===== src/rtl/ram_ref_engine_pkg.sv =====
// ----------------------------------------------------------------------------
// ram_ref_engine_pkg
// Shared definitions for the WarpSE RAM refresh responder:
//   - FSM state encoding (2-bit) for the CBR refresh sequencer
//   - counter widths (refresh phase counter, miss counter)
//   - default CBR timing in FCLK cycles
//   - small helpers for counter load values and saturating increment
// ----------------------------------------------------------------------------
package ram_ref_engine_pkg;

    localparam int REF_CNT_W  = 3;
    localparam int MISS_CNT_W = 4;

    localparam int TCSR_DEF = 1;
    localparam int TRAS_DEF = 4;
    localparam int TRP_DEF  = 2;

    typedef logic [1:0] ref_state_t;

    localparam ref_state_t ST_IDLE = 2'b00;
    localparam ref_state_t ST_CAS  = 2'b01;
    localparam ref_state_t ST_RAS  = 2'b10;
    localparam ref_state_t ST_PRE  = 2'b11;

    // Phase counter load value: a phase lasting N cycles counts N-1 down to 0.
    function automatic logic [REF_CNT_W-1:0] cnt_load(input int cycles);
        logic [31:0] v;
        v = 32'(cycles - 1);
        return v[REF_CNT_W-1:0];
    endfunction

    // Increment that sticks at all-ones instead of wrapping.
    function automatic logic [MISS_CNT_W-1:0] sat_inc(input logic [MISS_CNT_W-1:0] v);
        logic [MISS_CNT_W-1:0] r;
        if (v == {MISS_CNT_W{1'b1}}) begin
            r = v;
        end else begin
            r = v + {{(MISS_CNT_W-1){1'b0}}, 1'b1};
        end
        return r;
    endfunction

endpackage


===== src/rtl/ram_ref_engine_sync2.sv =====
// ----------------------------------------------------------------------------
// sync2
// Generic two-flop synchronizer for single-bit levels crossing into the
// destination clock domain. Both stages clear asynchronously.
// Ports:
//   clk_i  : destination clock
//   rst_ni : asynchronous active-low clear
//   d_i    : asynchronous input level
//   q_o    : synchronized level (two destination edges of latency)
// ----------------------------------------------------------------------------
module sync2 (
    input  logic clk_i,
    input  logic rst_ni,
    input  logic d_i,
    output logic q_o
);

    logic meta_q;
    logic sync_q;

    // Two-stage capture of the asynchronous level.
    always_ff @(posedge clk_i or negedge rst_ni) begin
        if (!rst_ni) begin
            meta_q <= 1'b0;
            sync_q <= 1'b0;
        end else begin
            meta_q <= d_i;
            sync_q <= meta_q;
        end
    end

    assign q_o = sync_q;

endmodule


===== src/rtl/ram_ref_engine.sv =====
// ----------------------------------------------------------------------------
// ram_ref_engine
// Refresh responder for the WarpSE RAM controller. Synchronizes the refresh
// request/urgency levels from the C16M domain and runs exactly one
// CAS-before-RAS refresh per request period: opportunistically while the FSB
// is idle, or forced at the next RAM access boundary once urgent.
// Ports:
//   FCLK      : FSB clock (sole clock)
//   nRES      : asynchronous active-low reset
//   RefReq    : refresh request level (C16M domain), rising edge = new period
//   RefUrgent : urgency level (C16M domain)
//   BACT      : FSB bus cycle active
//   RAMBusy   : RAM access in progress
//   RefHold   : blocks the RAM controller from starting a new access
//   RefBusy   : refresh sequence owns the RAM strobes
//   nRASref   : refresh RAS strobe, active-low
//   nCASref   : refresh CAS strobe, active-low (all lanes)
//   RefDone   : one-cycle pulse on the last precharge cycle
//   RefMiss   : sticky, set on the first missed refresh period
//   MissCnt   : saturating count of missed refresh periods
// ----------------------------------------------------------------------------
module ram_ref_engine
    import ram_ref_engine_pkg::*;
#(
    parameter int TCSR = TCSR_DEF,
    parameter int TRAS = TRAS_DEF,
    parameter int TRP  = TRP_DEF
) (
    input  logic                  FCLK,
    input  logic                  nRES,
    input  logic                  RefReq,
    input  logic                  RefUrgent,
    input  logic                  BACT,
    input  logic                  RAMBusy,
    output logic                  RefHold,
    output logic                  RefBusy,
    output logic                  nRASref,
    output logic                  nCASref,
    output logic                  RefDone,
    output logic                  RefMiss,
    output logic [MISS_CNT_W-1:0] MissCnt
);

    localparam logic [REF_CNT_W-1:0] TCSR_LD = cnt_load(TCSR);
    localparam logic [REF_CNT_W-1:0] TRAS_LD = cnt_load(TRAS);
    localparam logic [REF_CNT_W-1:0] TRP_LD  = cnt_load(TRP);
    localparam logic [REF_CNT_W-1:0] CNT_ONE = {{(REF_CNT_W-1){1'b0}}, 1'b1};

    logic req_s;
    logic urg_s;
    logic req_rise_s;
    logic start_s;
    logic overrun_s;

    logic                  req_dly_q;
    ref_state_t            state_q,   state_d;
    logic [REF_CNT_W-1:0]  cnt_q,     cnt_d;
    logic                  pending_q, pending_d;
    logic                  hold_q,    hold_d;
    logic                  busy_q,    busy_d;
    logic                  nras_q,    nras_d;
    logic                  ncas_q,    ncas_d;
    logic                  done_q,    done_d;
    logic                  miss_q,    miss_d;
    logic [MISS_CNT_W-1:0] miss_cnt_q, miss_cnt_d;

    sync2 u_sync_req (
        .clk_i  (FCLK),
        .rst_ni (nRES),
        .d_i    (RefReq),
        .q_o    (req_s)
    );

    sync2 u_sync_urg (
        .clk_i  (FCLK),
        .rst_ni (nRES),
        .d_i    (RefUrgent),
        .q_o    (urg_s)
    );

    assign req_rise_s = req_s & ~req_dly_q;

    // Once urgent, BACT no longer defers the refresh; RAMBusy always does so
    // an in-flight access is never corrupted.
    assign start_s   = (state_q == ST_IDLE) & pending_q & ~RAMBusy & (~BACT | urg_s);
    // A start in the same cycle consumes the old period, so the new rise is
    // simply the next owed refresh rather than a miss.
    assign overrun_s = req_rise_s & pending_q & ~start_s;

    // Sequencer next state and phase counter.
    always_comb begin
        state_d = state_q;
        cnt_d   = cnt_q;
        case (state_q)
            ST_IDLE: begin
                if (start_s) begin
                    state_d = ST_CAS;
                    cnt_d   = TCSR_LD;
                end else begin
                    state_d = ST_IDLE;
                    cnt_d   = cnt_q;
                end
            end
            ST_CAS: begin
                if (cnt_q == '0) begin
                    state_d = ST_RAS;
                    cnt_d   = TRAS_LD;
                end else begin
                    cnt_d   = cnt_q - CNT_ONE;
                end
            end
            ST_RAS: begin
                if (cnt_q == '0) begin
                    state_d = ST_PRE;
                    cnt_d   = TRP_LD;
                end else begin
                    cnt_d   = cnt_q - CNT_ONE;
                end
            end
            ST_PRE: begin
                if (cnt_q == '0) begin
                    state_d = ST_IDLE;
                    cnt_d   = '0;
                end else begin
                    cnt_d   = cnt_q - CNT_ONE;
                end
            end
            default: begin
                state_d = ST_IDLE;
                cnt_d   = '0;
            end
        endcase
    end

    // Pending period bookkeeping and miss accounting.
    always_comb begin
        pending_d  = pending_q;
        miss_d     = miss_q;
        miss_cnt_d = miss_cnt_q;
        if (req_rise_s) begin
            pending_d = 1'b1;
        end else if (start_s) begin
            pending_d = 1'b0;
        end else begin
            pending_d = pending_q;
        end
        if (overrun_s) begin
            miss_d     = 1'b1;
            miss_cnt_d = sat_inc(miss_cnt_q);
        end else begin
            miss_d     = miss_q;
            miss_cnt_d = miss_cnt_q;
        end
    end

    // Outputs are decoded from the next state so the registered strobes
    // change on the same edge the sequencer enters a phase.
    always_comb begin
        ncas_d = ~((state_d == ST_CAS) | (state_d == ST_RAS));
        nras_d = ~(state_d == ST_RAS);
        busy_d = (state_d != ST_IDLE);
        done_d = (state_d == ST_PRE) & (cnt_d == '0);
        // Uses the current Pending, so the hold persists one cycle into CAS.
        hold_d = pending_q & urg_s;
    end

    // State, bookkeeping and output registers.
    always_ff @(posedge FCLK or negedge nRES) begin
        if (!nRES) begin
            req_dly_q  <= 1'b0;
            state_q    <= ST_IDLE;
            cnt_q      <= '0;
            pending_q  <= 1'b0;
            hold_q     <= 1'b0;
            busy_q     <= 1'b0;
            nras_q     <= 1'b1;
            ncas_q     <= 1'b1;
            done_q     <= 1'b0;
            miss_q     <= 1'b0;
            miss_cnt_q <= '0;
        end else begin
            req_dly_q  <= req_s;
            state_q    <= state_d;
            cnt_q      <= cnt_d;
            pending_q  <= pending_d;
            hold_q     <= hold_d;
            busy_q     <= busy_d;
            nras_q     <= nras_d;
            ncas_q     <= ncas_d;
            done_q     <= done_d;
            miss_q     <= miss_d;
            miss_cnt_q <= miss_cnt_d;
        end
    end

    assign RefHold = hold_q;
    assign RefBusy = busy_q;
    assign nRASref = nras_q;
    assign nCASref = ncas_q;
    assign RefDone = done_q;
    assign RefMiss = miss_q;
    assign MissCnt = miss_cnt_q;

endmodule


===== config.mk =====
export PLATFORM = asap7
export DESIGN_NAME = ram_ref_engine
export DESIGN_NICKNAME = d
export VERILOG_FILES = /design/src/rtl/ram_ref_engine_pkg.sv /design/src/rtl/ram_ref_engine_sync2.sv /design/src/rtl/ram_ref_engine.sv
export SDC_FILE = /design/constraint.sdc
export NUM_CORES = 1
export LEC_CHECK = 0
export BUFFER_PORTS_ARGS = -buffer_cell BUFx4_ASAP7_75t_R
export CAP_MARGIN = 40
export CORE_UTILIZATION = 60
export CORNER = WC
export DETAILED_ROUTE_END_ITERATION = 8
export GPL_TIMING_DRIVEN = 1
export PLACE_DENSITY = 0.93
export SLEW_MARGIN = 0
export SYNTH_ARGS = -nofsm -noshare
export SYNTH_HDL_FRONTEND = slang
export SYNTH_HIERARCHICAL = 1
export SYNTH_MINIMUM_KEEP_SIZE = 0
export SYNTH_SLANG_ARGS = --single-unit

===== constraint.sdc =====
# times in ps, capacitances in fF
create_clock -name FCLK -period 820 [get_ports FCLK]
set_clock_uncertainty 10 [all_clocks]
set_input_delay 246 -clock FCLK [delete_from_list [all_inputs] [get_ports FCLK]]
set_output_delay 246 -clock FCLK [all_outputs]
set_load 3 [all_outputs]

===== asap7_excerpts/config.mk =====
# From asap7/config.mk (excerpt)
# The design's config.mk overrides what is set with ?=.
export DONT_USE_CELLS          = *x1p*_ASAP7* *xp*_ASAP7*
export DONT_USE_CELLS          += SDF* ICG*
export IO_PLACER_H             ?= M4
export IO_PLACER_V             ?= M5
export MIN_ROUTING_LAYER       ?= M2
export MIN_CLK_ROUTING_LAYER   ?= M4
export MAX_ROUTING_LAYER       ?= M7

===== asap7_excerpts/tech.lef =====
# From asap7/lef/asap7_tech_1x_201209.lef (excerpt)
LAYER M2
  TYPE ROUTING ;
  DIRECTION HORIZONTAL ;
  WIDTH 0.018 ;
  PITCH 0.045 0.036 ;
END M2
LAYER M3
  TYPE ROUTING ;
  DIRECTION VERTICAL ;
  PITCH 0.036 ;
  WIDTH 0.018 ;
END M3
LAYER M4
  TYPE ROUTING ;
  DIRECTION HORIZONTAL ;
  PITCH 0.048 ;
  WIDTH 0.024 ;
END M4
LAYER M5
  TYPE ROUTING ;
  DIRECTION VERTICAL ;
  PITCH 0.048 ;
  WIDTH 0.024 ;
END M5
LAYER M6
  TYPE ROUTING ;
  DIRECTION HORIZONTAL ;
  PITCH 0.064 ;
  WIDTH 0.032 ;
END M6
LAYER M7
  TYPE ROUTING ;
  DIRECTION VERTICAL ;
  PITCH 0.064 ;
  WIDTH 0.032 ;
  TYPE ROUTING ;
  DIRECTION VERTICAL ;
END M7
# From asap7/lef/asap7sc7p5t_28_R_1x_220121a.lef (excerpt)
SITE asap7sc7p5t
  CLASS CORE ;
  SIZE 0.054 BY 0.270 ;
END asap7sc7p5t

===== asap7_excerpts/setRC.tcl =====
# From asap7/setRC.tcl (excerpt)
# kohm/um and fF/um, for estimates until the routed wires are extracted.
set_layer_rc -layer M2 -resistance 4.62311E-02 -capacitance 1.84542E-01
set_layer_rc -layer M3 -resistance 3.63251E-02 -capacitance 1.53955E-01
set_layer_rc -layer M4 -resistance 2.03083E-02 -capacitance 1.89434E-01
set_layer_rc -layer M5 -resistance 1.93005E-02 -capacitance 1.71593E-01
set_layer_rc -layer M6 -resistance 1.18619E-02 -capacitance 1.76146E-01
set_layer_rc -layer M7 -resistance 1.25311E-02 -capacitance 1.47030E-01
set_wire_rc -signal -resistance 3.23151E-02 -capacitance 1.73323E-01
set_wire_rc -clock -resistance 5.13971E-02 -capacitance 1.44549E-01

===== asap7_excerpts/cells.lib =====
/* Excerpt of the cell library that the flow read, with its values unchanged. It holds, for a
   selection of cell families, the type with the most instances after synthesis of run 1. It also
   covers part of the worst setup path after layout of run 1. Some of that path's arcs have their
   delay table, with only the index points near the path's slews and loads. All files have the units
   and conditions of the first. Other cells, attributes and tables are omitted. */
/* asap7/lib/NLDM/asap7sc7p5t_INVBUF_RVT_SS_nldm_220122.lib.gz */
library (asap7sc7p5t_INVBUF_RVT_SS_nldm_211120) {
  delay_model : table_lookup;
  capacitive_load_unit (1,ff);
  leakage_power_unit : "1pW";
  time_unit : "1ps";
  voltage_unit : "1V";
  nom_temperature : 100;
  nom_voltage : 0.63;
  operating_conditions (PVT_0P63V_100C) {
    process : 1;
    temperature : 100;
    voltage : 0.63;
  }
  lu_table_template (delay_template_7x7_x1) {
    variable_1 : input_net_transition;
    variable_2 : total_output_net_capacitance;
  }
  cell (BUFx4_ASAP7_75t_R) {
    area : 0.10206;
    pin (Y) {
      direction : output;
      function : "A";
      timing () {
        related_pin : "A";
        timing_sense : positive_unate;
        timing_type : combinational;
        cell_rise (delay_template_7x7_x1) {
          index_1 ("20, 40, 80");
          index_2 ("2.88, 5.76");
          values ( \
            "38.878, 44.8562", \
            "46.5593, 52.5005", \
            "59.8078, 65.8752" \
          );
        }
      }
    }
    pin (A) {
      direction : input;
      capacitance : 0.511385;
    }
  }
  cell (INVx1_ASAP7_75t_R) {
    area : 0.04374;
    leakage_power () {
      value : 707.158;
    }
    pin (Y) {
      direction : output;
      function : "!A";
    }
    pin (A) {
      direction : input;
      capacitance : 0.578766;
    }
  }
  cell (INVx2_ASAP7_75t_R) {
    area : 0.05832;
    pin (Y) {
      direction : output;
      function : "!A";
      timing () {
        related_pin : "A";
        timing_sense : negative_unate;
        timing_type : combinational;
        cell_rise (delay_template_7x7_x1) {
          index_1 ("40, 80");
          index_2 ("1.44, 2.88, 5.76");
          values ( \
            "19.1038, 26.0429, 36.1645", \
            "25.2373, 34.8508, 49.1032" \
          );
        }
      }
    }
    pin (A) {
      direction : input;
      capacitance : 1.10936;
    }
  }
}
/* asap7/lib/NLDM/asap7sc7p5t_OA_RVT_SS_nldm_211120.lib.gz */
library (asap7sc7p5t_OA_RVT_SS_nldm_211120) {
  cell (OA21x2_ASAP7_75t_R) {
    area : 0.10206;
    leakage_power () {
      value : 2495.68;
    }
    pin (Y) {
      direction : output;
      function : "(A1 * B) + (A2 * B)";
    }
    pin (A1) {
      direction : input;
      capacitance : 0.513005;
    }
    pin (A2) {
      direction : input;
      capacitance : 0.542924;
    }
    pin (B) {
      direction : input;
      capacitance : 0.531608;
    }
  }
}
/* asap7/lib/NLDM/asap7sc7p5t_SEQ_RVT_SS_nldm_220123.lib */
library (asap7sc7p5t_SEQ_RVT_SS_nldm_220123) {
  lu_table_template (delay_template_7x7) {
    variable_1 : input_net_transition;
    variable_2 : total_output_net_capacitance;
  }
  cell (DFFASRHQNx1_ASAP7_75t_R) {
    area : 0.37908;
    leakage_power () {
      value : 4004.39;
    }
    pin (QN) {
      direction : output;
      function : "IQN";
      timing () {
        related_pin : "CLK";
        timing_sense : non_unate;
        timing_type : rising_edge;
        cell_fall (delay_template_7x7) {
          index_1 ("40, 80");
          index_2 ("2.88, 5.76, 11.52");
          values ( \
            "116.347, 136.878, 169.595", \
            "127.4, 147.952, 180.674" \
          );
        }
      }
    }
    pin (CLK) {
      direction : input;
      capacitance : 0.433982;
    }
    pin (D) {
      direction : input;
      capacitance : 0.527811;
    }
    pin (RESETN) {
      direction : input;
      capacitance : 0.704025;
    }
    pin (SETN) {
      direction : input;
      capacitance : 1.02641;
    }
    ff (IQN,IQNN) {
      clear : "!SETN";
      clocked_on : "CLK";
      next_state : "!D";
      preset : "!RESETN";
    }
  }
}
/* asap7/lib/NLDM/asap7sc7p5t_SIMPLE_RVT_SS_nldm_211120.lib.gz */
library (asap7sc7p5t_SIMPLE_RVT_SS_nldm_211120) {
  cell (OR3x1_ASAP7_75t_R) {
    area : 0.08748;
    leakage_power () {
      value : 1201.74;
    }
    pin (Y) {
      direction : output;
      function : "(A) + (B) + (C)";
    }
    pin (A) {
      direction : input;
      capacitance : 0.549179;
    }
    pin (B) {
      direction : input;
      capacitance : 0.510903;
    }
    pin (C) {
      direction : input;
      capacitance : 0.511424;
    }
  }
}

# == The excerpt's cells in the synthesized netlist of run 1 ==
# synth_cell_usage
lib_cell,n,area_um2
DFFASRHQNx1,21,7.961
INVx1,16,0.700
OR3x1,7,0.612
OA21x2,6,0.612
INVx2,2,0.117
other types (22),49,5.059
total,101,15.061

# == Worst setup path after layout of run 1, arc by arc ==
# With extracted wires. A load is pins plus wire; the timer also models wire resistance, so a delay can differ from the table's value at that load.
# layout_path_start
kind,register -> output
launch_clock_arrival_ps,68.2
# layout_arcs
lib_cell,pins,edges,input_wire_delay_ps,input_transition_ps,load_fF,arc_delay_ps
DFFASRHQNx1,CLK->QN,rise->fall,0.0,50.2,4.15,127.9
INVx2,A->Y,fall->rise,0.6,74.9,1.40,24.2
BUFx4,A->Y,rise->rise,0.1,29.3,3.10,42.8
# layout_capture
arrival_ps,264.1
t_required_ps,564.0
setup_slack_ps,299.9

==> results of run 1 <==
==> power groups by stage <==
stage	combinational, W	clock, W	sequential (W)
final	0.0000455	0.0000105	0.0000418
after global routing	0.0000475	0.0000114	0.0000426
after CTS	0.0000454	0.0000106	0.0000419
after detailed placement	0.0000453	0	0.0000426
after global placement	0.0000445	0	0.0000422
after floorplan	0.0000454	0	0.0000366
==> registers in the layout, indices dropped and copies added, names as in the netlist <==
name / count
state_q: 2
u_sync_urg/meta_q: 1
RefMiss: 1
nCASref: 1
MissCnt: 4
req_dly_q: 1
u_sync_urg/q_o: 1
RefDone: 1
u_sync_req/q_o: 1
RefBusy: 1
cnt_q: 3
RefHold: 1
pending_q: 1
nRASref: 1
u_sync_req/meta_q: 1
==> cell usage in the layout, fill, tap and decap left out, types with 2 or more instances in the layout <==
cell	count
AND2x2	4
AND3x1	4
AO21x1	3
AOI21x1	2
BUFx2	4
BUFx4	15
DFFASRHQNx1	21
INVx1	16
INVx2	2
INVx3	4
NAND2x1	3
NOR2x1	2
OA211x2	2
OA21x2	6
OAI21x1	3
OR2x2	3
OR3x1	7
OR4x1	5
TIEHIx1	21
==> per-layer routing <==
| layer | vias up | routed length (µm) | global-route usage (%) |
|---|---|---|---|
| M1 | 362 | - | - |
| M2 | 508 | 71 | 11.56 |
| M3 | 57 | 109 | 12.14 |
| M4 | 14 | 22 | 2.359 |
| M5 | 0 | 10 | 2.756 |
| M6 | 0 | 0 | 0 |
| M7 | - | 0 | 0 |
==> per-stage QoR <==
stage	setup slack, ps	power (W)	instance area [µm²]
global placement	357.1	0.00008677	17.88
detailed placement	349.3	0.00008787	17.88
global route	286.9	0.0001015	18.17
floorplan	394.4	0.00008204	15.85
finish	299.9	0.00009785	18.17
CTS	297.5	0.00009791	18.17
==> worst min-delay path by stage <==
stage	from	cells after the start	endpoint	slack (ps)
final	u_sync_urg/meta_q$_DFF_PN0_	1	u_sync_urg/q_o$_DFF_PN0_	65
after global routing	u_sync_urg/meta_q$_DFF_PN0_	1	u_sync_urg/q_o$_DFF_PN0_	66
after CTS	u_sync_urg/meta_q$_DFF_PN0_	1	u_sync_urg/q_o$_DFF_PN0_	65
after detailed placement	u_sync_urg/meta_q$_DFF_PN0_	1	u_sync_urg/q_o$_DFF_PN0_	66
after global placement	u_sync_urg/meta_q$_DFF_PN0_	1	u_sync_urg/q_o$_DFF_PN0_	65
after floorplan	u_sync_req/meta_q$_DFF_PN0_	1	u_sync_req/q_o$_DFF_PN0_	64
==> logic make-up after synthesis <==
kind of cell           share of synthesized area [%]
XOR/XNOR                                       2.227
AND/OR/NAND/NOR                                20.62
buffers and inverters                          11.04
flip-flops                                     52.86
other                                         0.8712
AO/OA/AOI/OAI                                  12.39
==> layout make-up <==
class	count	area (µm²)
Tie cell	21	0.9185
Sequential cell	21	7.961
Timing Repair Buffer	15	1.531
Fill cell	113	5.978
Inverter	22	1.108
Clock buffer	4	0.2916
Multi-Input combinational cell	51	5.307
Tap cell	36	1.050
==> results by group, run 1 <==
Yosys
  – Cells after Synth: 101
  – Most numerous cell in the Yosys netlist: DFFASRHQNx1
  – FF+latch count, synth: 21
  – Seq/Total Area, Yosys: 52.86%
  – Top post-synthesis cells by area: DFFASRHQNx1 (53%), INVx1 (4.6%), OA21x2 (4.1%), OR3x1 (4.1%), OR4x1 (3.4%)
  – Ys Warns: 34
  – Area leader, netlist: DFFASRHQNx1
  – Post-synthesis async set-or-reset flop share: 100.0%
  – Mapped Area: 15.06 µm²
  – Synth Flop Type: DFFASRHQNx1
  – Post-synth cell types: 27
  – Top-area cell type share of the netlist area: between 50% and 60%
  – Syn_area_per_cell: 0.1491 µm²
  – Top cells by count, synth: DFFASRHQNx1 (21), INVx1 (16), OR3x1 (7)

Die
  – Die Y: 7.010 µm
  – # rows: 18
  – Core footprint: about 24 µm²
  – DIE WIDTH: about 7.0 µm
  – Die ar.: 49.14 µm²
  – Ports: 16
  – Initial core utilization: approximately 62%

STA
  – Setup violators final: 0
  – Hold WS: approximately 65 ps
  – Final Hold Vio Count: 0
  – Max-slew violations: 0
  – Final Cycle Share: 63.43%
  – Final min period: 520.1 ps
  – Setup_tns: 0 ps
  – Slew headroom: a little over half
  – Worst slew pin tran: 148.8 ps
  – RSZ-0062 raised after global routing: false
  – F_max: 1923 MHz

Pwr
  – Sequential power share: between 40% and 50%
  – Comb pwr share: 46.5%
  – Worst VDD drop: 0.002387 V
  – Design internal power: 0.00006032 W
  – Net switching power: 0.00003738 W
  – Pwr dens: ~5400 nW/µm²
  – Switching share of total power: 38.20%
  – Leakage: 159.9 nW
  – Clock power frac: 10.8%

Global route
  – Largest net degree at the start of global routing: 22
  – Total track usage: 5.847%
  – First-pass GRT wire length: around 360 µm
  – Overflow after GRT: 0
  – Vias in the first global route: between 800 and 900

Setup path
  – Worst r2r dst: MissCnt[3]$_DFFE_PN0P_
  – Launching point of the worst reg2reg path: state_q[1]$_DFF_PN0_
  – Worst setup path end: MissCnt[0]
  – Worst R2R Path Depth: 4
  – Critical path's top delay family: flip-flops
  – CP Data Arrival Time: 264 ps
  – CP max-delay cell: DFFASRHQNx1
  – Worst setup SP type: flop
  – Kind of critical path: flop to primary output
  – Buffer and inverter count on the worst path: 2
  – Register-to-register setup slack: 422 ps
  – Slowest cell delay on critical path: 128 ps
  – Worst Setup SP: MissCnt[0]$_DFFE_PN0P_
  – CP max FO: 5
  – Critical Path RT: about 560 ps
  – Crit-path cells: INVx2, BUFx4
  – Worst setup EP type: primary output
  – Worst path depth: 2

Clocking
  – Clock sink total: 21
  – CTS tree: built
  – Clk buf depth: 2
  – Clk root buf: BUFx2
  – Post-CTS resize count: 0
  – # Post-CTS Setup Buffers: 0
  – CTS H-tree depth: 1
  – Num CTS Buffers: 3
  – CTS clk-pin slew, worst paths: ~50 ps
  – Later-pin clock latency in the skew report: about 69 ps
  – CTS hold repair buffers: 0

Drt
  – Initial DRC count: 18
  – Routed wire length per instance: around 1.3 µm
  – DRC: 0
  – Routed vias: 941
  – Final ANT Viol Nets: 0
  – Post-Route WL: around 210 µm
  – Post-DR vias/cell: 5.535
  – First-pass DRT Iterations: 2

Flow run
  – Max-Cap Viols: 0

Cells and area
  – Fraction of layout cells with a size suffix above 1: 31.34%
  – Final std cells w/o fill: 170
  – Syn-to-layout area delta: 20.62%
  – Post-layout util: about three quarters
  – Nets: between 100 and 150
  – Inserted Diodes: 0

Placed design
  – GP Congestion: 0.4853
  – Post-DP HPWL: 172.7 µm
  – Placed Cells: between 150 and 200
  – Number of port buffers: 15

Min path
  – HP Class: flop to flop

Run status
  – Status: completed
(Power assumes the default switching activity.)
==> run 2: changes to the inputs <==
--- a/config.mk
+++ b/config.mk
@@ -7,11 +7,11 @@
 export LEC_CHECK = 0
 export BUFFER_PORTS_ARGS = -buffer_cell BUFx4_ASAP7_75t_R
 export CAP_MARGIN = 40
-export CORE_UTILIZATION = 60
+export CORE_UTILIZATION = 51
 export CORNER = WC
 export DETAILED_ROUTE_END_ITERATION = 8
 export GPL_TIMING_DRIVEN = 1
-export PLACE_DENSITY = 0.93
+export PLACE_DENSITY = 0.85
 export SLEW_MARGIN = 0
 export SYNTH_ARGS = -nofsm -noshare
 export SYNTH_HDL_FRONTEND = slang
==> constraint.sdc (replaced) <==
# times in ps, capacitances in fF
create_clock -name FCLK -period 450 [get_ports FCLK]
set_clock_uncertainty 10 [all_clocks]
set_input_delay 135 -clock FCLK [delete_from_list [all_inputs] [get_ports FCLK]]
set_output_delay 135 -clock FCLK [all_outputs]
set_load 3 [all_outputs]
==> results by group, run 2 (synthesis results as in run 1) <==
STA
  – Worst slew pin tran: 124.6 ps
  – RSZ-0062 raised after global routing: false
  – F_max: between 2000 and 2500 MHz
  – Slew headroom: 61.07%
  – Final min period: 409.1 ps
  – Setup violators final: 0
  – Setup_tns: 0 ps
  – Max-slew violations: 0
  – Final Cycle Share: 90.92%
  – Final Hold Vio Count: 0

Pwr
  – Switching share of total power: 37.27%
  – Pwr dens: 10070 nW/µm²
  – Comb pwr share: between 40 and 50%
  – Sequential power share: about two fifths
  – Net switching power: 0.00006915 W
  – Leakage: ~160 nW
  – Design internal power: 0.0001162 W
  – Clock power frac: 13.7%
  – Worst VDD drop: around 0.0045 V

Min path
  – HP Class: input port to async pin

Cells and area
  – Most frequent cells in the layout: DFFASRHQNx1 (21), TIEHIx1 (21), INVx1 (16)
  – Inserted Diodes: 0
  – Nets: between 100 and 150
  – Multi-input gate area: 5.307 µm²
  – Fraction of layout cells with a size suffix above 1: 31.85%
  – Max reg flops: 4
  – Reg area: between 7 and 8 µm²
  – Final Cell Area: between 15 and 20 µm²
  – Syn-to-layout area delta: 22.36%
  – Fillcell total: 146

Setup path
  – CP max-delay cell: DFFASRHQNx1
  – Worst setup EP type: primary output
  – Kind of critical path: flop to primary output
  – Crit-path cells: INVx2, BUFx4
  – Slowest cell delay on critical path: 130 ps
  – Worst R2R Path Depth: 4
  – Register-to-register setup slack: 77 ps
  – Worst r2r dst: MissCnt[3]$_DFFE_PN0P_
  – CP Data Arrival Time: ~260 ps
  – CP max FO: 5
  – Worst setup SP type: flop
  – Critical Path RT: between 300 and 400 ps
  – Launching point of the worst reg2reg path: state_q[0]$_DFF_PN0_

Die
  – Core footprint: 27.70 µm²
  – Ports: 16
  – Initial core utilization: 54.37%
  – # rows: 19
  – Die ar.: 55.26 µm²
  – DIE WIDTH: 7.434 µm
  – Die Y: approximately 7.4 µm

Drt
  – First-pass DRT Iterations: 2
  – Post-DR vias/cell: 5.393
  – Routed vias: 933
  – Post-Route WL: 212 µm
  – M2 WL: 75 µm
  – M3 Wirelength: 112 µm
  – DRC: 0
  – Routed wire length per instance: about 1.2 µm
  – Initial DRC count: 6
  – DR WL M4: 17 µm
  – Final ANT Viol Nets: 0

Clocking
  – Clock sink total: 21
  – Clk root buf: BUFx2
  – Num CTS Buffers: 3
  – CTS H-tree depth: 1
  – Clk buf depth: 2
  – # Post-CTS Setup Buffers: 0
  – Post-CTS resize count: 0
  – CTS hold repair buffers: 0
  – CTS tree: built
  – Later-pin clock latency in the skew report: 70 ps
  – CTS clk-pin slew, worst paths: between 50 and 60 ps

Global route
  – Largest net degree at the start of global routing: 22
  – Vias in the first global route: roughly 900
  – Total track usage: 5.258%
  – First-pass GRT wire length: 389 µm
  – Overflow after GRT: 0

Placed design
  – Number of port buffers: 15
  – Post-DP HPWL: 174.2 µm
  – Placed Instance Area: 18.01 µm²
  – GP Congestion: 0.4855

Run status
  – Status: completed

Flow run
  – Max-Cap Viols: 0
==> run 2: changes by cell type in the layout (fill, tap and decap cells not counted), sizes merged <==
cell,change
BUF,+1
==> run 2: critical path: cells and delay by family (launching register included) <==
| kind | cells | cell delay [ps] |
|---|---|---|
| flops | 1 | 130 |
| buf+inv | 2 | 66 |
==> run 2: per-layer routing <==
layer / GRT usage (%) / part of all wire, % / up-vias
M1: - / - / 365
M4: 1.522 / 8.0 / 10
M3: 11.22 / 53 / 56
M5: 1.774 / 2.8 / 0
M7: 0 / 0 / -
M6: 0 / 0 / 0
M2: 11.07 / 35 / 502
==> run 2: power by group through the flow <==
stage / Sequential [W] / Clock (W) / Combinational [W]
after floorplan: 0.0000667 / 0 / 0.0000827
after global placement: 0.0000754 / 0 / 0.0000838
after detailed placement: 0.0000760 / 0 / 0.0000849
after CTS: 0.0000747 / 0.0000256 / 0.0000853
after global routing: 0.0000763 / 0.0000270 / 0.0000891
final: 0.0000747 / 0.0000255 / 0.0000853
==> run 2: area by class of cell <==
| class | instances | share of cell area [%] |
|---|---|---|
| flip-flops and latches | 21 | 43.20 |
| multi-input cells | 51 | 28.80 |
| repair buffers | 16 | 8.703 |
| inverters | 22 | 6.013 |
| well taps | 38 | 6.013 |
| tie cells | 21 | 4.984 |
| clock buffers | 4 | 2.294 |
==> run 2: per-stage QoR <==
| stage | hold WS [ps] | total power [W] | setup WS, ps | instances | utilization, % |
|---|---|---|---|---|---|
| after floorplan | 64.25 | 0.0001494 | 118.2 | 119 | - |
| after global placement | 65.84 | 0.0001592 | 97.02 | 169 | 65.00 |
| after detailed placement | 67.00 | 0.0001609 | 87.83 | 169 | 65.00 |
| after CTS | 54.87 | 0.0001855 | 39.94 | 173 | 66.53 |
| after global routing | 50.21 | 0.0001924 | 29.11 | 173 | 66.53 |
| final | 53.49 | 0.0001855 | 40.87 | 173 | 66.53 |
==> run 2: worst max-delay path by stage <==
stage | start | endpoint | slack [ps]
2_1_floorplan | state_q[1]$_DFF_PN0_ | MissCnt[3]$_DFFE_PN0P_ | 118
3_3_place_gp | BACT | MissCnt[3]$_DFFE_PN0P_ | 97
3_5_place_dp | state_q[0]$_DFF_PN0_ | MissCnt[3]$_DFFE_PN0P_ | 88
4_1_cts | MissCnt[1]$_DFFE_PN0P_ | MissCnt[1] | 40
5_1_grt | MissCnt[3]$_DFFE_PN0P_ | MissCnt[3] | 29
6_report | MissCnt[0]$_DFFE_PN0P_ | MissCnt[0] | 41
